File: src/rtl/cpu_pkg.sv
// Shared pipeline types and constants for the CPU.
// Fetch-state enum, opcode constants and default widths.
package cpu_pkg;

    localparam int CPU_ADDR_W = 8;
    localparam int CPU_DATA_W = 32;

    localparam logic [CPU_DATA_W-1:0] NOP  = 32'h0;
    localparam logic [5:0]            OP_J = 6'h02;

    typedef enum logic [1:0] {
        RUN  = 2'd0,
        HOLD = 2'd1,
        HALT = 2'd2
    } fetch_state_e;

endpackage

File: src/rtl/if_fetch_unit_if.sv
// Fetch-unit bus: instruction memory port, hazard/redirect
// controls and the IF/ID outputs presented to decode.
interface if_fetch_unit_if
    import cpu_pkg::*;
#(
    parameter int ADDR_W = CPU_ADDR_W,
    parameter int DATA_W = CPU_DATA_W,
    parameter int CNT_W  = 16
);
    logic [ADDR_W-1:0] im_addr;
    logic [DATA_W-1:0] im_data;
    logic              stall;
    logic              redirect_valid;
    logic [ADDR_W-1:0] redirect_pc;
    logic              id_valid;
    logic [DATA_W-1:0] id_instr;
    logic [ADDR_W-1:0] id_pc;
    logic [ADDR_W-1:0] id_pc4;
    logic              halted;
    logic [CNT_W-1:0]  fetch_cnt;

    modport master (
        output im_addr,
        input  im_data,
        input  stall,
        input  redirect_valid,
        input  redirect_pc,
        output id_valid,
        output id_instr,
        output id_pc,
        output id_pc4,
        output halted,
        output fetch_cnt
    );

    modport slave (
        input  im_addr,
        output im_data,
        output stall,
        output redirect_valid,
        output redirect_pc,
        input  id_valid,
        input  id_instr,
        input  id_pc,
        input  id_pc4,
        input  halted,
        input  fetch_cnt
    );

endinterface

File: src/rtl/if_id_reg.sv
// IF/ID pipeline register with load, hold and flush.
// Flush inserts a nop bubble; hold is simply no load.
module if_id_reg
    import cpu_pkg::*;
#(
    parameter int ADDR_W = CPU_ADDR_W,
    parameter int DATA_W = CPU_DATA_W
) (
    input  logic              clk,
    input  logic              rst_n,
    input  logic              load,
    input  logic              flush,
    input  logic [DATA_W-1:0] instr_d,
    input  logic [ADDR_W-1:0] pc_d,
    output logic              valid,
    output logic [DATA_W-1:0] instr,
    output logic [ADDR_W-1:0] pc,
    output logic [ADDR_W-1:0] pc4
);

    // Capture fetched word, bubble on flush, otherwise hold.
    always_ff @(posedge clk) begin
        if (!rst_n) begin
            valid <= 1'b0;
            instr <= NOP;
            pc    <= '0;
            pc4   <= '0;
        end else if (flush) begin
            valid <= 1'b0;
            instr <= NOP;
        end else if (load) begin
            valid <= 1'b1;
            instr <= instr_d;
            pc    <= pc_d;
            pc4   <= pc_d + ADDR_W'(4);
        end
    end

endmodule

File: src/rtl/if_fetch_unit.sv
// Instruction fetch: PC register, fetch FSM and fetch counter.
// Optional self-jump halt detection: define IF_HALT_DETECT_EN.
module if_fetch_unit
    import cpu_pkg::*;
#(
    parameter int                ADDR_W   = CPU_ADDR_W,
    parameter int                DATA_W   = CPU_DATA_W,
    parameter logic [ADDR_W-1:0] RESET_PC = '0,
    parameter int                CNT_W    = 16
) (
    input logic            clk,
    input logic            rst_n,
    if_fetch_unit_if.master bus
);

    fetch_state_e      state_q;
    fetch_state_e      state_d;
    logic [ADDR_W-1:0] pc_q;
    logic [ADDR_W-1:0] pc_d;
    logic [CNT_W-1:0]  cnt_q;
    logic              load;
    logic              flush;
    logic              cnt_inc;

`ifdef IF_HALT_DETECT_EN
    logic self_jump;

    assign self_jump = bus.id_valid
        && (bus.id_instr[31:26] == OP_J)
        && ({bus.id_instr[ADDR_W-3:0], 2'b00} == bus.id_pc);
    assign bus.halted = (state_q == HALT);
`else
    assign bus.halted = 1'b0;
`endif

    assign bus.im_addr   = pc_q;
    assign bus.fetch_cnt = cnt_q;

    // Next PC / state: redirect beats stall beats fetch.
    always_comb begin
        state_d = state_q;
        pc_d    = pc_q;
        load    = 1'b0;
        flush   = 1'b0;
        cnt_inc = 1'b0;
`ifdef IF_HALT_DETECT_EN
        if (state_q == HALT) begin
            flush = 1'b1;
        end else if (self_jump) begin
            state_d = HALT;
            pc_d    = bus.id_pc;
            flush   = 1'b1;
        end else
`endif
        if (bus.redirect_valid) begin
            pc_d    = {bus.redirect_pc[ADDR_W-1:2], 2'b00};
            flush   = 1'b1;
            state_d = RUN;
        end else if (bus.stall) begin
            state_d = HOLD;
        end else begin
            load    = 1'b1;
            pc_d    = pc_q + ADDR_W'(4);
            cnt_inc = 1'b1;
            state_d = RUN;
        end
    end

    // PC and fetch state registers.
    always_ff @(posedge clk) begin
        if (!rst_n) begin
            pc_q    <= RESET_PC;
            state_q <= RUN;
        end else begin
            pc_q    <= pc_d;
            state_q <= state_d;
        end
    end

    // Saturating count of words delivered valid into IF/ID.
    always_ff @(posedge clk) begin
        if (!rst_n) begin
            cnt_q <= '0;
        end else if (cnt_inc && (cnt_q != '1)) begin
            cnt_q <= cnt_q + 1'b1;
        end
    end

    if_id_reg #(
        .ADDR_W (ADDR_W),
        .DATA_W (DATA_W)
    ) u_if_id (
        .clk     (clk),
        .rst_n   (rst_n),
        .load    (load),
        .flush   (flush),
        .instr_d (bus.im_data),
        .pc_d    (pc_q),
        .valid   (bus.id_valid),
        .instr   (bus.id_instr),
        .pc      (bus.id_pc),
        .pc4     (bus.id_pc4)
    );

endmodule

File: src/flat_wrapper.sv
// flat-port wrapper written by rule: the top's interface ports become plain ports
module if_fetch_unit_flat import cpu_pkg::*;
#(
    parameter int                ADDR_W   = CPU_ADDR_W,
    parameter int                DATA_W   = CPU_DATA_W,
    parameter logic [ADDR_W-1:0] RESET_PC = '0,
    parameter int                CNT_W    = 16
)
  (clk, rst_n, bus_im_addr, bus_im_data, bus_stall, bus_redirect_valid, bus_redirect_pc, bus_id_valid, bus_id_instr, bus_id_pc, bus_id_pc4, bus_halted, bus_fetch_cnt);
  if_fetch_unit_if #(.ADDR_W(ADDR_W), .DATA_W(DATA_W), .CNT_W(CNT_W)) bus_i ();
  input logic clk;
  input logic rst_n;
  output wire logic [$bits(bus_i.im_addr)-1:0] bus_im_addr;
  input wire logic [$bits(bus_i.im_data)-1:0] bus_im_data;
  input wire logic [$bits(bus_i.stall)-1:0] bus_stall;
  input wire logic [$bits(bus_i.redirect_valid)-1:0] bus_redirect_valid;
  input wire logic [$bits(bus_i.redirect_pc)-1:0] bus_redirect_pc;
  output wire logic [$bits(bus_i.id_valid)-1:0] bus_id_valid;
  output wire logic [$bits(bus_i.id_instr)-1:0] bus_id_instr;
  output wire logic [$bits(bus_i.id_pc)-1:0] bus_id_pc;
  output wire logic [$bits(bus_i.id_pc4)-1:0] bus_id_pc4;
  output wire logic [$bits(bus_i.halted)-1:0] bus_halted;
  output wire logic [$bits(bus_i.fetch_cnt)-1:0] bus_fetch_cnt;
  assign bus_im_addr = bus_i.im_addr;
  assign bus_i.im_data = bus_im_data;
  assign bus_i.stall = bus_stall;
  assign bus_i.redirect_valid = bus_redirect_valid;
  assign bus_i.redirect_pc = bus_redirect_pc;
  assign bus_id_valid = bus_i.id_valid;
  assign bus_id_instr = bus_i.id_instr;
  assign bus_id_pc = bus_i.id_pc;
  assign bus_id_pc4 = bus_i.id_pc4;
  assign bus_halted = bus_i.halted;
  assign bus_fetch_cnt = bus_i.fetch_cnt;
  if_fetch_unit #(.ADDR_W(ADDR_W), .DATA_W(DATA_W), .RESET_PC(RESET_PC), .CNT_W(CNT_W)) u_core (.clk(clk), .rst_n(rst_n), .bus(bus_i));
endmodule
File: config.mk
export PLATFORM = asap7
export DESIGN_NAME = if_fetch_unit_flat
export DESIGN_NICKNAME = d
export VERILOG_FILES = /design/src/rtl/cpu_pkg.sv /design/src/rtl/if_fetch_unit_if.sv /design/src/rtl/if_id_reg.sv /design/src/rtl/if_fetch_unit.sv /design/src/flat_wrapper.sv
export SDC_FILE = /design/constraint.sdc
export NUM_CORES = 1
export LEC_CHECK = 0
export BUFFER_PORTS_ARGS = -buffer_cell BUFx3_ASAP7_75t_R
export CORE_AREA = 3 3 12.9 13.1
export CORNER = TC
export CTS_CLUSTER_SIZE = 8
export DETAILED_ROUTE_END_ITERATION = 10
export DIE_AREA = 0 0 15.9 16.1
export GPL_TIMING_DRIVEN = 0
export PLACE_DENSITY = 0.77
export SLEW_MARGIN = 20
export SYNTH_ARGS = -nofsm -noshare
export SYNTH_HDL_FRONTEND = slang
export SYNTH_SLANG_ARGS = --single-unit
export TNS_END_PERCENT = 50
File: constraint.sdc
# times in ps, capacitances in fF
create_clock -name clk -period 240 [get_ports clk]
set_input_delay 48 -clock clk [delete_from_list [all_inputs] [get_ports clk]]
set_output_delay 48 -clock clk [all_outputs]
set_load 0.5 [all_outputs]
File: asap7_excerpts/config.mk
# Some lines of asap7/config.mk
# A value set with ?= is a default, which the design's own settings replace.
export DONT_USE_CELLS          = *x1p*_ASAP7* *xp*_ASAP7*
export DONT_USE_CELLS          += SDF* ICG*
export IO_PLACER_H             ?= M4
export IO_PLACER_V             ?= M5
export MIN_ROUTING_LAYER       ?= M2
export MIN_CLK_ROUTING_LAYER   ?= M4
export MAX_ROUTING_LAYER       ?= M7
File: asap7_excerpts/tech.lef
# Some lines of asap7/lef/asap7_tech_1x_201209.lef
LAYER M1
  TYPE ROUTING ;
  DIRECTION VERTICAL ;
  PITCH 0.036 ;
  WIDTH 0.018 ;
END M1
LAYER M2
  TYPE ROUTING ;
  DIRECTION HORIZONTAL ;
  WIDTH 0.018 ;
  PITCH 0.045 0.036 ;
END M2
LAYER M3
  TYPE ROUTING ;
  DIRECTION VERTICAL ;
  PITCH 0.036 ;
  WIDTH 0.018 ;
END M3
LAYER M4
  TYPE ROUTING ;
  DIRECTION HORIZONTAL ;
  PITCH 0.048 ;
  WIDTH 0.024 ;
END M4
LAYER M5
  TYPE ROUTING ;
  DIRECTION VERTICAL ;
  PITCH 0.048 ;
  WIDTH 0.024 ;
END M5
LAYER M6
  TYPE ROUTING ;
  DIRECTION HORIZONTAL ;
  PITCH 0.064 ;
  WIDTH 0.032 ;
END M6
LAYER M7
  TYPE ROUTING ;
  DIRECTION VERTICAL ;
  PITCH 0.064 ;
  WIDTH 0.032 ;
  TYPE ROUTING ;
  DIRECTION VERTICAL ;
END M7
# Some lines of asap7/lef/asap7sc7p5t_28_R_1x_220121a.lef
SITE asap7sc7p5t
  CLASS CORE ;
  SIZE 0.054 BY 0.270 ;
END asap7sc7p5t
File: asap7_excerpts/setRC.tcl
# Some lines of asap7/setRC.tcl
# kohm/um and fF/um, for estimates until the routed wires are extracted.
set_layer_rc -layer M2 -resistance 4.62311E-02 -capacitance 1.84542E-01
set_layer_rc -layer M3 -resistance 3.63251E-02 -capacitance 1.53955E-01
set_layer_rc -layer M4 -resistance 2.03083E-02 -capacitance 1.89434E-01
set_layer_rc -layer M5 -resistance 1.93005E-02 -capacitance 1.71593E-01
set_layer_rc -layer M6 -resistance 1.18619E-02 -capacitance 1.76146E-01
set_layer_rc -layer M7 -resistance 1.25311E-02 -capacitance 1.47030E-01
set_wire_rc -signal -resistance 3.23151E-02 -capacitance 1.73323E-01
set_wire_rc -clock -resistance 5.13971E-02 -capacitance 1.44549E-01
File: asap7_excerpts/cells.lib
/* Parts of the Liberty data used for synthesis and timing (excerpt, values as in the source). It
   holds, for a selection of cell families, the type with the most total area after synthesis of run
   1. Some cells of the worst setup path after synthesis of run 1 are included. Some of that path's
   arcs have their delay table, in full. Where several tables fit an arc's edges, the slowest sets
   its delay; tables that set no delay on this path are left out. The other tables are samples, cut
   to their first index points. Units and nominal conditions, the same in each file, are given once.
   Other cells, attributes and tables are omitted. */
/* asap7/lib/NLDM/asap7sc7p5t_INVBUF_RVT_TT_nldm_220122.lib.gz */
library (asap7sc7p5t_INVBUF_RVT_TT_nldm_211120) {
  delay_model : table_lookup;
  capacitive_load_unit (1,ff);
  leakage_power_unit : "1pW";
  time_unit : "1ps";
  voltage_unit : "1V";
  nom_temperature : 25;
  nom_voltage : 0.7;
  operating_conditions (PVT_0P7V_25C) {
    process : 1;
    temperature : 25;
    voltage : 0.7;
  }
  lu_table_template (delay_template_7x7_x1) {
    variable_1 : input_net_transition;
    variable_2 : total_output_net_capacitance;
  }
  cell (BUFx12f_ASAP7_75t_R) {
    area : 0.26244;
    pin (Y) {
      direction : output;
      function : "A";
      timing () {
        related_pin : "A";
        timing_sense : positive_unate;
        timing_type : combinational;
        cell_fall (delay_template_7x7_x1) {
          index_1 ("5, 10, 20, 40, 80, 160, 320");
          index_2 ("5.76, 11.52, 23.04, 46.08, 92.16, 184.32, 368.64");
          values ( \
            "16.2531, 18.6136, 22.5512, 29.5339, 42.7988, 68.9533, 121.104", \
            "18.1214, 20.4883, 24.4453, 31.4325, 44.7167, 70.8636, 122.995", \
            "21.6225, 23.9807, 27.9103, 34.9016, 48.1752, 74.3416, 126.496", \
            "27.5888, 30.0249, 34.0631, 41.1239, 54.4568, 80.5981, 132.747", \
            "35.7581, 38.3931, 42.6129, 49.87, 63.2443, 89.4197, 141.538", \
            "46.9161, 49.8208, 54.4359, 61.9201, 75.4442, 101.596, 153.748", \
            "62.2664, 65.6266, 70.7808, 78.7848, 92.6449, 118.666, 170.649" \
          );
        }
      }
    }
    pin (A) {
      direction : input;
      capacitance : 2.34288;
      rise_capacitance : 2.34288;
      fall_capacitance : 2.34141;
    }
  }
  cell (INVx1_ASAP7_75t_R) {
    area : 0.04374;
    leakage_power () {
      value : 51.1588;
    }
    pin (Y) {
      direction : output;
      function : "!A";
    }
    pin (A) {
      direction : input;
      capacitance : 0.619928;
      rise_capacitance : 0.619928;
      fall_capacitance : 0.619647;
    }
  }
}
/* asap7/lib/NLDM/asap7sc7p5t_OA_RVT_TT_nldm_211120.lib.gz */
library (asap7sc7p5t_OA_RVT_TT_nldm_211120) {
  lu_table_template (delay_template_7x7_x1) {
    variable_1 : input_net_transition;
    variable_2 : total_output_net_capacitance;
  }
  power_lut_template (power_template_7x7_x1) {
    variable_1 : input_transition_time;
    variable_2 : total_output_net_capacitance;
  }
  cell (OA211x2_ASAP7_75t_R) {
    area : 0.11664;
    leakage_power () {
      value : 158.446;
    }
    pin (Y) {
      direction : output;
      function : "(A1 * B * C) + (A2 * B * C)";
      timing () {
        related_pin : "B";
        timing_sense : positive_unate;
        timing_type : combinational;
        when : "(A1 * !A2 * C)";
        cell_rise (delay_template_7x7_x1) {
          index_1 ("5, 10, 20, 40, 80, 160, 320");
          index_2 ("1.44, 2.88, 5.76, 11.52, 23.04, 46.08, 92.16");
          values ( \
            "26.8818, 31.0281, 37.9467, 50.1632, 73.3095, 118.95, 209.947", \
            "28.1596, 32.3016, 39.224, 51.4423, 74.5994, 120.24, 211.237", \
            "30.5514, 34.6914, 41.607, 53.8302, 76.9886, 122.632, 213.629", \
            "35.2752, 39.3389, 46.2939, 58.5393, 81.6918, 127.335, 218.341", \
            "41.9264, 46.1961, 53.2508, 65.6439, 88.9359, 134.556, 225.561", \
            "51.2386, 55.7007, 62.8966, 75.3575, 98.6888, 144.629, 235.633", \
            "61.6495, 66.6284, 74.2375, 86.9493, 110.284, 155.894, 247.075" \
          );
        }
      }
      internal_power () {
        related_pin : "C";
        when : "(!A1 * A2 * B)";
        rise_power (power_template_7x7_x1) {
          index_1 ("5, 10, 20");
          index_2 ("1.44, 2.88");
          values ( \
            "0.182451, 0.188444", \
            "0.18054, 0.186668", \
            "0.179179, 0.184837" \
          );
        }
      }
    }
    pin (A1) {
      direction : input;
      capacitance : 0.488092;
      rise_capacitance : 0.483123;
      fall_capacitance : 0.488092;
    }
    pin (A2) {
      direction : input;
      capacitance : 0.516908;
      rise_capacitance : 0.516651;
      fall_capacitance : 0.516908;
    }
    pin (B) {
      direction : input;
      capacitance : 0.393812;
      rise_capacitance : 0.393812;
      fall_capacitance : 0.387549;
    }
    pin (C) {
      direction : input;
      capacitance : 0.404454;
      rise_capacitance : 0.404454;
      fall_capacitance : 0.395856;
    }
  }
}
/* asap7/lib/NLDM/asap7sc7p5t_SEQ_RVT_TT_nldm_220123.lib */
library (asap7sc7p5t_SEQ_RVT_TT_nldm_220123) {
  power_lut_template (passive_power_template_7x1) {
    variable_1 : input_transition_time;
  }
  cell (DFFHQNx1_ASAP7_75t_R) {
    area : 0.2916;
    leakage_power () {
      value : 229.737;
    }
    pin (QN) {
      direction : output;
      function : "IQN";
    }
    pin (CLK) {
      direction : input;
      capacitance : 0.474736;
      rise_capacitance : 0.474467;
      fall_capacitance : 0.474736;
      internal_power () {
        when : "(!D * !QN)";
        fall_power (passive_power_template_7x1) {
          index_1 ("5, 10, 20");
          values ( \
            "0.573837, 0.570405, 0.564506" \
          );
        }
      }
    }
    pin (D) {
      direction : input;
      capacitance : 0.558822;
      rise_capacitance : 0.558822;
      fall_capacitance : 0.555706;
    }
    ff (IQN,IQNN) {
      clocked_on : "CLK";
      next_state : "!D";
    }
  }
}
/* asap7/lib/NLDM/asap7sc7p5t_SIMPLE_RVT_TT_nldm_211120.lib.gz */
library (asap7sc7p5t_SIMPLE_RVT_TT_nldm_211120) {
  lu_table_template (delay_template_7x7_x1) {
    variable_1 : input_net_transition;
    variable_2 : total_output_net_capacitance;
  }
  cell (NAND3x1_ASAP7_75t_R) {
    area : 0.16038;
    pin (Y) {
      direction : output;
      function : "(!A) + (!B) + (!C)";
      timing () {
        related_pin : "B";
        timing_sense : negative_unate;
        timing_type : combinational;
        cell_rise (delay_template_7x7_x1) {
          index_1 ("5, 10, 20, 40, 80, 160, 320");
          index_2 ("0.72, 1.44, 2.88, 5.76, 11.52, 23.04, 46.08");
          values ( \
            "12.3234, 15.3164, 21.1702, 32.6901, 55.561, 101.197, 192.364", \
            "13.9522, 16.9927, 22.8846, 34.4441, 57.318, 102.925, 194.118", \
            "17.5412, 20.597, 26.4551, 37.9972, 61.0096, 106.572, 197.652", \
            "23.6048, 27.4735, 33.9196, 45.5237, 68.3281, 114.505, 205.377", \
            "32.4495, 37.5574, 46.3341, 60.4061, 83.6581, 129.042, 219.714", \
            "45.3231, 52.1617, 63.9104, 83.2583, 112.922, 159.861, 249.622", \
            "64.6074, 73.8031, 90.1958, 115.506, 156.452, 217.537, 311.39" \
          );
        }
      }
    }
    pin (A) {
      direction : input;
      capacitance : 1.29358;
      rise_capacitance : 1.29249;
      fall_capacitance : 1.29358;
    }
    pin (B) {
      direction : input;
      capacitance : 1.26033;
      rise_capacitance : 1.26033;
      fall_capacitance : 1.20717;
    }
    pin (C) {
      direction : input;
      capacitance : 1.208;
      rise_capacitance : 1.208;
      fall_capacitance : 1.14982;
    }
  }
  cell (OR2x2_ASAP7_75t_R) {
    area : 0.08748;
    leakage_power () {
      value : 150.186;
    }
    pin (Y) {
      direction : output;
      function : "(A) + (B)";
    }
    pin (A) {
      direction : input;
      capacitance : 0.506717;
      rise_capacitance : 0.495458;
      fall_capacitance : 0.506717;
    }
    pin (B) {
      direction : input;
      capacitance : 0.520764;
      rise_capacitance : 0.520764;
      fall_capacitance : 0.519559;
    }
  }
}
# [After elaboration in Yosys (flattened, before gate mapping)]
# Index checks and enable logic that the tools add are counted.
[word_totals] word_cells=22 reg_bits=73 output_inout_bits=74 in_bits=44
[op_classes] muxes=5 n_eq_ne=2 n_addsub=2 bitwise=2 reduce_logical=4
[op_table] cell="$add A16 B1 Y16 const B" count=1
[op_table] cell="$mux W8" count=2
[op_table] cell="$ne A16 B16 Y1 const B" count=1
[op_table] cell="$add A8 B3 Y8 const B" count=1
[op_table] cell="$reduce_or A2 Y1" count=2
[op_table] cell="$mux W1" count=3
[op_table] cell="$ne A2 B1 Y1 const B" count=1
[op_table] cell="$not A1 Y1" count=2
[op_table] cell="$reduce_and A2 Y1" count=1
[op_table] cell="$logic_and A1 B1 Y1" count=1

# [Logic depth before layout (Yosys ltp)]
# Gate-level depths: netlist of run 1.
[logic_depth] word_depth=3 mapped_depth=6 ltp_nobuf=4

# [Hierarchy]
# Synthesis of run 1 repeated with hierarchy kept, for this count alone.
[hier_totals] cells_unflattened=372 hier_area_um2=47.298
[by_module_without_submodules] mod="if_id_reg" seq_area_each_um2=13.705 cells_each=217 n_inst=1 area_per_inst_um2=28.752
[by_module_without_submodules] mod="if_fetch_unit" seq_area_each_um2=6.415 cells_each=155 n_inst=1 area_per_inst_um2=18.546

# [Least setup slack after synthesis of run 1]
# No wires, ideal clock.
[synth_path] kind="reg-to-reg" from="register u_core.cnt_q[3] (netlist: u_core.bus.fetch_cnt[3])" to="register u_core.cnt_q[10] (netlist: u_core.bus.fetch_cnt[10])" slack_ps=-34.2 path_stages_with_launch=7 arrival_ps=254.1 period_less_slack_ps=274.2 required_ps=219.9 path_buffers=2 setup_ps=20.1 cell_sequence="DFFHQNx1 OR5x1 BUFx6f OR4x2 BUFx12f NAND3x1 OA211x2"
[synth_between] elab_chain_cells=2 word_cells_on_any_way=3 classes_between="add/sub (1); eq/ne (1); reduce/logical (1)"
[synth_lines] element="start: declaration" line="if_fetch_unit.sv:20" text="logic [CNT_W-1:0] cnt_q;"
[synth_lines] element="start signal: assignment" line="if_fetch_unit.sv:85" text="cnt_q <= cnt_q + 1'b1;"
[synth_lines] element="parallel branches: the longest is 2 deep, another holds $add A16 B1 Y16"
# Several ways; the timed one is not identified.
# A chain may end at the register's enable or synchronous reset.

# [Final worst setup path of run 1]
[layout_path] from="register u_core.cnt_q[15] (netlist: u_core.bus.fetch_cnt[15])" to="register u_core.cnt_q[10] (netlist: u_core.bus.fetch_cnt[10])"
[layout_between] elab_chain_cells=2
[layout_lines] element="$ne A16 B16 Y1" line="if_fetch_unit.sv:84" text="end else if (cnt_inc && (cnt_q != '1)) begin"
[layout_lines] element="$logic_and A1 B1 Y1" line="if_fetch_unit.sv:84"
# No other way between the ends.

# [Cells and area after synthesis of run 1, for the excerpt's cell types]
[synth_cells_by_type] lib_cell="DFFHQNx1" count=67 total_area_um2=19.537
[synth_cells_by_type] lib_cell="OA211x2" count=42 total_area_um2=4.899
[synth_cells_by_type] lib_cell="INVx1" count=71 total_area_um2=3.106
[synth_cells_by_type] lib_cell="OR2x2" count=34 total_area_um2=2.974
[synth_cells_by_type] lib_cell="NAND3x1" count=2 total_area_um2=0.321
[synth_cells_by_type] lib_cell="BUFx12f" count=1 total_area_um2=0.262
[synth_cells_by_type] lib_cell="other types (25)" count=140 total_area_um2=13.472
[synth_cells_by_type] lib_cell="total" count=357 total_area_um2=44.571

# [Cell delays on the worst setup path before layout of run 1]
# No wires, ideal clock.
[synth_path_start] kind="reg-to-reg" launch_clock_arrival_ps=0.0
[synth_arcs] lib_cell="DFFHQNx1" arc="CLK to QN" edge_in_out="rise to fall" input_slew_ps=0.0 output_load_fF=2.77 cell_delay_ps=56.6
[synth_arcs] lib_cell="OR5x1" arc="D to Y" edge_in_out="fall to fall" input_slew_ps=34.2 output_load_fF=1.20 cell_delay_ps=53.4
[synth_arcs] lib_cell="BUFx6f" arc="A to Y" edge_in_out="fall to fall" input_slew_ps=19.9 output_load_fF=6.07 cell_delay_ps=23.6
[synth_arcs] lib_cell="OR4x2" arc="A to Y" edge_in_out="fall to fall" input_slew_ps=11.7 output_load_fF=4.37 cell_delay_ps=50.4
[synth_arcs] lib_cell="BUFx12f" arc="A to Y" edge_in_out="fall to fall" input_slew_ps=27.8 output_load_fF=9.29 cell_delay_ps=25.4
[synth_arcs] lib_cell="NAND3x1" arc="B to Y" edge_in_out="fall to rise" input_slew_ps=11.3 output_load_fF=0.95 cell_delay_ps=15.4
[synth_arcs] lib_cell="OA211x2" arc="B to Y" edge_in_out="rise to rise" input_slew_ps=25.3 output_load_fF=0.56 cell_delay_ps=29.3
[synth_capture] arrival_ps=254.1 required_ps=219.9 slack_ps=-34.2

==> impl_metrics.toml, run 1 <==
[worst_setup_path]
arrival_ps = 315
cp_top_family = "simple AND/OR/NAND/NOR gates"
crit_path_max_incr_delay_ps = 64
critical_path.n_buffers_inverters = 1
worstSetupEndpointType = "flip-flop"
crit_required_ps = 294
path_cells = "OR3x4 > OR4x2 > BUFx12f > NAND3x1 > OA211x2"
worst_path_max_delay_cell = "DFFHQNx1"
worst-path-max-fanout = 6
critical_path_start_type = "flip-flop"
timing.setup.critical_path_class = "reg2reg"

[cts]
cts_num_sinks = 67
clock_latency_ps = 65
root_buffer = "BUFx2"
clk_pin_slew_worst_paths_ps = 35
cts_tree = "built"
cts.path.max_buffers = 2
cts-buffers-inserted = 9
htreeDepth = 3

[sta]
totalNegativeSetupSlack_ps = -176
rsz0062_at_grt = "true"
fmaxAchievable_mhz = 3820
slew_headroom = 0.843
min_period_over_period = 1.09
setup_viol_count_final = 12
layout_setup_ws_ps = -21.6
period_minus_slack_ps = 262
slew_violations = 0
finalClockSkew_ps = 7.36
tightest_slew_ps = 50.2
hold_viol = 0

[cells_and_area]
final_area_um2 = 60.0
layout_commonest_cell = "BUFx3"
final_core_utilization = 0.628
area.growth.synth_to_final_pct = 34.5
n_fill_cell = 532
fin_nets = 546
layout-drive-gt1-share = 0.570
multi_input_comb_area_um2 = 19.7
commonest_cells_after_routing_fill_and_taps_aside = "BUFx3 (128), DFFHQNx1 (67), INVx1 (66)"
number_of_diodes_added_for_antenna_fixing = 0
layout.area.seq_um2 = 19.5

[power]
leakagePower_nw = 63.4
post_route_total_power_mw = 0.685
vdd_ir_drop_max_uv = 4990
pwr_density_cell_mw_per_mm2 = 11400

[logic_synthesis]
ys_seq_elements = 67
synth.avg_cell_area_um2 = 0.125
synth_warnings = 1
post_synth_inst_count = 357
ys_seq_area_frac = 0.438
synth_area_um2 = 44.6
yosys.cell_types.count = 31

[global_routing]
maximum_number_of_pins_on_one_net_before_global_route_repair = 13
grt_pass1_vias = 3271
grt_overflow_total = 0
grt_first_pass_wirelength_um = 1760
grt.total_usage = 0.0545

[place]
port_bufs = 108
gp_congestion = 0.516
placedInstanceArea_um2 = 56.4
dp.final_hpwl_um = 967

[detailed_routing]
first_iter_violations = 74
dr_wl_m3_um = 491
ant_nets = 0
wirelength_m2_um = 441
m4_wirelength_um = 186
viasPerCell = 6.11
via_count = 3536
drt_first_pass_iters = 4
drt_wl_total_um = 1220
routed_wire_length_per_instance_um = 2.10
drc = 0

[floorplan]
die_area_um2 = 256
starting_utilization_of_the_core_area = 0.467
design.core.area_um2 = 95.5
design.portCount = 118
die_h_um = 16.1
placementRows = 36
die_width_um = 15.9

[status]
run_status = "finished with violations"
failed_checks = "negative setup slack"

[worst_hold_path]
path_category_of_the_worst_min_delay_check = "in2reg"

[flow_run]
drv_cap = 0
registers in the layout, indices dropped and copies added, names as in the netlist:
| name | flops |
|---|---|
| u_core.u_if_id.instr | 32 |
| u_core.bus.fetch_cnt | 16 |
| u_core.bus.im_addr | 6 |
| u_core.u_if_id.pc4 | 6 |
| u_core.u_if_id.pc | 6 |
| u_core.u_if_id.valid | 1 |
worst paths after layout:
kind,depth (start not counted),slack (ps),endpoint,startpoint
max reg2reg,5,-22,u_core.bus.fetch_cnt[10],u_core.bus.fetch_cnt[15]
max,5,-22,u_core.bus.fetch_cnt[10],u_core.bus.fetch_cnt[15]
min,2,10,u_core.bus.im_addr[2],bus_redirect_pc[2]
min reg2reg,2,67,u_core.u_if_id.valid,u_core.u_if_id.valid
worst reg2reg max path: cells and delay by family, from the launching register on:
kind / cells / stage delay (ps)
buffers and inverters: 1 / 28
flip-flops: 1 / 64
AND/OR/NAND/NOR: 3 / 132
AO/OA/AOI/OAI: 1 / 29
kinds of logic after synthesis:
kind of cell | share of synthesized area
DFF | 0.438
and+or+nand+nor | 0.236
xor gates and xnor gates | 0.0216
AOI/OAI and AO/OA | 0.183
buffers and inverters | 0.120
other | 0.000981
report_power, final:
part           internal (mW)  switching [mW]
clock network          0.109           0.125
logic                 0.0624          0.0421
registers              0.342         0.00515
per-layer routing:
| layer | vias up | share of wire | global-route usage |
|---|---|---|---|
| M6 | 0 | 0 | 0 |
| M3 | 217 | 0.40 | 0.0935 |
| M2 | 1817 | 0.36 | 0.109 |
| M7 | - | 0 | 0 |
| M1 | 1435 | - | - |
| M4 | 67 | 0.15 | 0.0402 |
| M5 | 0 | 0.078 | 0.0284 |
area by class of cell:
class,instances,area share
Tap cell,72,0.0350
Multi-Input combinational cell,191,0.328
Tie cell,7,0.00511
Timing Repair Buffer,129,0.188
Inverter,71,0.0530
Sequential cell,67,0.326
Clock buffer,12,0.0229
Clock inverter,4,0.00584
Buffer,26,0.0362
repair_timing:
| item | in CTS | in global routing |
|---|---|---|
| setup buffers | 10 | 9 |
| hold endpoints to repair | 1 | 0 |
| gates cloned | 1 | 0 |
| pin swaps | 5 | 6 |
| hold buffers | 1 | 0 |
| endpoints found under the setup margin | 14 | 18 |
| gates resized for setup | 4 | 5 |
per-stage QoR:
step                hold slack, ps  instances  setup WS [ps]
CTS                           7.50        571          -31.4
floorplan                     54.6        363          -31.2
finish                        10.1        579          -21.6
global route                  3.60        579          -27.5
detailed placement            57.7        543          -44.0
global placement              58.2        543          -43.4
synthesized netlist by cell type:
library cell | number | share of area
INVx1 | 71 | 0.070
DFFHQNx1 | 67 | 0.44
OA211x2 | 42 | 0.11
OR2x2 | 34 | 0.067
BUFx2 | 25 | 0.041
AO21x1 | 16 | 0.031
AND3x1 | 15 | 0.029
NAND2x1 | 14 | 0.027
AND2x2 | 13 | 0.026
OR3x1 | 10 | 0.020
OA21x2 | 8 | 0.018
XNOR2x2 | 6 | 0.022
OAI21x1 | 5 | 0.013
NOR2x1 | 4 | 0.0079
AND3x2 | 3 | 0.0069
AOI21x1 | 3 | 0.0079
AND5x1 | 2 | 0.0052
NAND3x1 | 2 | 0.0072
NOR3x1 | 2 | 0.0072
OR4x1 | 2 | 0.0046
OR4x2 | 2 | 0.0052
OR5x1 | 2 | 0.0052
AO32x1 | 1 | 0.0026
BUFx12f | 1 | 0.0059
BUFx6f | 1 | 0.0033
NAND3x2 | 1 | 0.0065
NOR2x2 | 1 | 0.0033
OR3x2 | 1 | 0.0023
OR3x4 | 1 | 0.0029
OR5x2 | 1 | 0.0029
TIELOx1 | 1 | 0.00098
(Power assumes the default switching activity.)
==> run 2: changes to the inputs <==
- ABC_AREA: default -> 1
- CORE_AREA: 3 3 12.9 13.1 -> 3 3 13.1 13.3
- DIE_AREA: 0 0 15.9 16.1 -> 0 0 16.1 16.3
==> run 2 against run 1 <==
The run now ends clean. Non-clock buffer count is 22 higher. Synthesized cell count increased by 5.9%. Fmax grew 11%. Combinational power grew 9%. Power is 3.0% higher. Register-to-register slack improved by 28 ps. Highest routed layer unchanged.
==> impl_metrics.toml, run 2 <==
[cts]
clk_pin_slew_worst_paths_ps = 39
cts-buffers-inserted = 9
cts.path.max_buffers = 2
clock_latency_ps = 64
htreeDepth = 3
root_buffer = "BUFx2"
cts_num_sinks = 67
cts_tree = "built"

[detailed_routing]
ant_nets = 0
drc = 0
drt_first_pass_iters = 4
viasPerCell = 5.94
m4_wirelength_um = 152
via_count = 3733
dr_wl_m3_um = 556
first_iter_violations = 49
wirelength_m2_um = 440
drt_wl_total_um = 1280
highest-signal-layer = "M5"
routed_wire_length_per_instance_um = 2.04

[logic_synthesis]
yosys.cell_types.count = 23
synth.avg_cell_area_um2 = 0.124
synth_top_area_cell = "DFFHQNx1"
ys_seq_elements = 67
post_synth_inst_count = 378
synth_top_cells_by_area = "DFFHQNx1 (42%), OA21x2 (18%), INVx1 (7.0%), AOI21x1 (6.2%), NOR2x1 (4.9%)"
synthMostInstantiatedCell = "OA21x2"
synth_warnings = 1
yosysTopAreaCellShare = 0.418
synth_area_um2 = 46.7
synth_commonest_cells = "OA21x2 (84), INVx1 (75), DFFHQNx1 (67), NOR2x1 (26), AOI21x1 (25)"
ys_seq_area_frac = 0.418
synth_top_flop_cell = "DFFHQNx1"
share_of_synthesized_flip_flops_with_an_asynchronous_set_or_reset = 0

[cells_and_area]
fin_nets = 593
layout.area.seq_um2 = 19.6
layout-drive-gt1-share = 0.563
commonest_cells_after_routing_fill_and_taps_aside = "BUFx3 (129), OA21x2 (84), INVx1 (66), DFFHQNx1 (66), BUFx2 (53)"
n_fill_cell = 542
multi_input_comb_area_um2 = 22.1
regMostFlops = "u_core.u_if_id.instr"
number_of_diodes_added_for_antenna_fixing = 0
largest_reg_flops = 32
area.growth.synth_to_final_pct = 38.2
layout_commonest_cell = "BUFx3"
final-instance-count-excl-fill = 628

[worst_setup_path]
worst_path_max_delay_cell = "DFFHQNx1"
critical_path_start_type = "flip-flop"
cp_num_cells = 2
crit_required_ps = 192
critPathLaunch = "u_core.bus.fetch_cnt[6]"
crit_path_max_incr_delay_ps = 76
worstSetupEndpointType = "primary output"
critical_path.n_buffers_inverters = 2
arrival_ps = 187
worst-path-max-fanout = 4
reg2reg_from = "u_core.bus.fetch_cnt[6]"
number_of_cells_on_the_worst_reg_to_reg_path = 8
timing.setup.critical_path_class = "reg2out"
cp_top_family = "flip-flops"
path_cells = "INVx1 > BUFx3"

[power]
vdd_ir_drop_max_uv = 4820
leakagePower_nw = 66.7
pwr_density_cell_mw_per_mm2 = 10900

[floorplan]
design.portCount = 118
placementRows = 37
die_width_um = 16.1
die_area_um2 = 262
design.core.area_um2 = 100
starting_utilization_of_the_core_area = 0.466
die_h_um = 16.3

[place]
dp.final_hpwl_um = 1010
gp_congestion = 0.552
port_bufs = 106
dp.cells = 564

[global_routing]
grt_first_pass_wirelength_um = 1890
grt_pass1_vias = 3584
maximum_number_of_pins_on_one_net_before_global_route_repair = 13
grt_overflow_total = 0
grt.total_usage = 0.0572

[sta]
fmaxAchievable_mhz = 4250
setup_viol_count_final = 0
slew_headroom = 0.760
finalClockSkew_ps = 6.20
period_minus_slack_ps = 235
rsz0062_at_grt = "true"
totalNegativeSetupSlack_ps = 0
slew_violations = 0
tightest_slew_ps = 76.9
hold_viol = 0
min_period_over_period = 0.980

[status]
run_status = "completed"

[worst_hold_path]
hold_start = "bus_im_data[20]"
hold_depth = 3
path_category_of_the_worst_min_delay_check = "in2reg"

[flow_run]
drv_cap = 0
==> run 2: repair_timing <==
action	4_1_cts	5_1_grt
endpoints found under the setup margin	15	25
setup buffers	12	10
pin swaps	6	7
hold buffers	25	0
gates cloned	0	1
hold endpoints to repair	25	0
gates resized for setup	2	11
==> run 2: cell families after synthesis <==
kind of cell | synth area share
compound gates | 0.315
buf+inv | 0.113
simple gates | 0.154
flops | 0.418
other cells | 0.000936
==> run 2: routing by layer <==
| metal | vias to the layer above | track usage |
|---|---|---|
| M4 | 80 | 0.0344 |
| M2 | 1910 | 0.107 |
| M6 | 0 | 0 |
| M5 | 0 | 0.0380 |
| M3 | 216 | 0.104 |
| M1 | 1527 | - |
| M7 | - | 0 |
==> run 2: worst register-to-register path, delay by kind of cell (launching register included) <==
family	cells	stage delay [ps]
buffers and inverters	2	32
AO/OA/AOI/OAI	1	28
flip-flops	1	77
AND/OR/NAND/NOR	5	90
==> run 2: area by class of cell <==
| class | count | share of cell area |
|---|---|---|
| clock buffer | 13 | 0.0237 |
| inverter | 78 | 0.0558 |
| multi-input combinational | 209 | 0.342 |
| timing repair buffer | 154 | 0.206 |
| tap | 74 | 0.0334 |
| buffer | 23 | 0.0278 |
| tie | 7 | 0.00474 |
| sequential | 67 | 0.303 |
| clock inverter | 3 | 0.00452 |
==> run 2: worst paths after layout <==
path | slack, ps | end
setup reg to reg | 6 | u_core.bus.fetch_cnt[9]
setup / recovery | 5 | bus_fetch_cnt[6]
hold reg to reg | 66 | u_core.u_if_id.instr[11]
hold / removal | 11 | u_core.u_if_id.instr[20]
==> run 2: stage by stage <==
| step | worst slack (ps) | hold WS [ps] | total power [mW] | instance area [µm²] | util |
|---|---|---|---|---|---|
| detailed placement | -27.4 | 64.5 | 0.466 | 58.5 | 0.583 |
| floorplan | -9.51 | 56.6 | 0.423 | 47.0 | - |
| global placement | -26.2 | 62.9 | 0.465 | 58.5 | 0.583 |
| finish | 4.68 | 10.8 | 0.706 | 64.6 | 0.644 |
| global route | -3.29 | 3.10 | 0.726 | 64.6 | 0.644 |
| CTS | -0.140 | 8.16 | 0.709 | 63.3 | 0.631 |
==> run 2: report_power, final <==
| group | switching [mW] | internal [mW] |
|---|---|---|
| clock network | 0.127 | 0.118 |
| logic | 0.0506 | 0.0630 |
| registers | 0.00529 | 0.341 |
| total | 0.183 | 0.523 |
==> run 3: changes to the inputs <==
- PLACE_DENSITY: 0.77 -> 0.86
- SLEW_MARGIN: 20 -> 0
==> run 3 against run 2 <==
Power shrank 5.2%. Global-route usage grew 0.12 points. Flip-flop and latch count is the same. Die area is the same. Routed wire length grew 0.55%. Design area shrank 0.90%. Worst setup slack lost 4.3 ps. Largest power group unchanged. First-iteration DRC count grew 4.1%. Clock-buffer cell count shrank 1. Register-to-register slack lost 6 ps. Core utilization shrank 0.58 points. Clock skew shrank 0.42 ps.
==> impl_metrics.toml, run 3 (synthesis results as in run 2) <==
[detailed_routing]
via_count = 3782
ant_nets = 0
wirelength_m2_um = 440
dr_wl_m3_um = 579
drt_wl_total_um = 1290
viasPerCell = 6.02
m4_wirelength_um = 147
routed_wire_length_per_instance_um = 2.05
first_iter_violations = 51
drt_first_pass_iters = 2
drc = 0

[cells_and_area]
number_of_diodes_added_for_antenna_fixing = 0
final_core_utilization = 0.638
area.growth.synth_to_final_pct = 36.9
fin_nets = 593
n_fill_cell = 477
final-instance-count-excl-fill = 628
regMostFlops = "u_core.u_if_id.instr"
largest_reg_flops = 32
final_area_um2 = 64.0
layout_commonest_cell = "BUFx3"
commonest_cells_after_routing_fill_and_taps_aside = "BUFx3 (130), OA21x2 (84), INVx1 (69)"
layout-drive-gt1-share = 0.552

[sta]
finalClockSkew_ps = 5.78
tightest_slew_ps = 74.2
rsz0062_at_grt = "true"
layout_setup_ws_ps = 0.405
slew_violations = 0
fin_worst_hold_slack_ps = 12.3
fmaxAchievable_mhz = 4170
hold_viol = 0
setup_viol_count_final = 0
slew_headroom = 0.768
period_minus_slack_ps = 240
totalNegativeSetupSlack_ps = 0
min_period_over_period = 0.998

[worst_hold_path]
hold_depth = 3
hold_start = "bus_im_data[13]"
path_category_of_the_worst_min_delay_check = "in2reg"
worstHoldEndpoint = "u_core.u_if_id.instr[13]"

[worst_setup_path]
critical_path_start_type = "flip-flop"
timing.setup.critical_path_class = "reg2reg"
worstSetupEndpointType = "flip-flop"
worst-path-max-fanout = 5
arrival_ps = 296
number_of_cells_on_the_worst_reg_to_reg_path = 8
r2r_end = "u_core.bus.fetch_cnt[6]"
reg2reg_from = "u_core.bus.fetch_cnt[10]"
crit_required_ps = 297
reg2reg_slack_ps = 0.4

[global_routing]
grt_first_pass_wirelength_um = 1940
grt_pass1_vias = 3605
maximum_number_of_pins_on_one_net_before_global_route_repair = 13
grt_overflow_total = 0
grt.total_usage = 0.0584

[flow_run]
drv_cap = 0

[floorplan]
die_width_um = 16.1
die_area_um2 = 262
design.core.area_um2 = 100
placementRows = 37
die_h_um = 16.3
starting_utilization_of_the_core_area = 0.466
design.portCount = 118

[place]
placedInstanceArea_um2 = 58.5
dp.cells = 564
dp.final_hpwl_um = 1020
gp_congestion = 0.554
preCtsSetupSlack_ps = -27.4
port_bufs = 106

[cts]
htreeDepth = 3
root_buffer = "BUFx2"
cts_tree = "built"
cts-buffers-inserted = 9
cts_num_sinks = 67
clock_latency_ps = 64
clk_pin_slew_worst_paths_ps = 39
cts.path.max_buffers = 2

[power]
vdd_ir_drop_max_uv = 3560
post_route_total_power_mw = 0.669
pwr_density_cell_mw_per_mm2 = 10500
leakagePower_nw = 65.6

[status]
run_status = "completed"
==> run 3: power breakdown <==
group / internal, mW / switching [mW] / total (mW) / leakage (nW)
registers: 0.341 / 0.00487 / 0.346 / 14.9
clock network: 0.0796 / 0.129 / 0.209 / 1.65
logic: 0.0629 / 0.0511 / 0.114 / 49.1
total: 0.484 / 0.185 / 0.669 / 65.6
==> run 3: worst max path at each step <==
stage                                   startpoint  depth (start not counted)                  endpoint
after floorplan            u_core.bus.fetch_cnt[8]                          8  u_core.bus.fetch_cnt[10]
after global placement     u_core.bus.fetch_cnt[7]                          8   u_core.bus.fetch_cnt[9]
after detailed placement   u_core.bus.fetch_cnt[8]                          8  u_core.bus.fetch_cnt[10]
after CTS                 u_core.bus.fetch_cnt[10]                          8  u_core.bus.fetch_cnt[10]
after global routing      u_core.bus.fetch_cnt[10]                          8   u_core.bus.fetch_cnt[6]
final                     u_core.bus.fetch_cnt[10]                          8   u_core.bus.fetch_cnt[6]
==> run 3: worst max-delay path, stage by stage, from the launching register on <==
cell      delay (ps)
DFFHQNx1          72
NOR2x1            25
NAND2x1           20
NOR2x1            23
NAND2x2           20
INVx2             13
BUFx6f            20
OA21x2            27
NOR2x2            10
==> run 3: layout make-up <==
class	count	area, µm²	area share
clock buffers	12	1.09	0.0171
flip-flops and latches	67	19.5	0.305
well taps	74	2.16	0.0337
multi-input cells	209	21.9	0.343
plain buffers	23	1.79	0.0280
clock inverters	4	0.379	0.00592
tie cells	7	0.306	0.00478
inverters	78	3.56	0.0556
repair buffers	154	13.2	0.207
==> run 3: what timing repair did <==
item | in CTS | in global routing
hold endpoints to repair | 25 | 0
gates resized for setup | 0 | 7
setup endpoints to repair | 14 | 24
pin swaps | 7 | 6
gates cloned | 0 | 1
hold buffers | 25 | 0
setup buffers | 16 | 6
==> run 3: layer usage <==
layer	global-route usage	vias to the layer above	part of all wire
M3	0.112	229	0.45
M7	0	-	0
M2	0.110	1944	0.34
M1	-	1527	-
M6	0	0	0
M4	0.0296	82	0.11
M5	0.0364	0	0.093
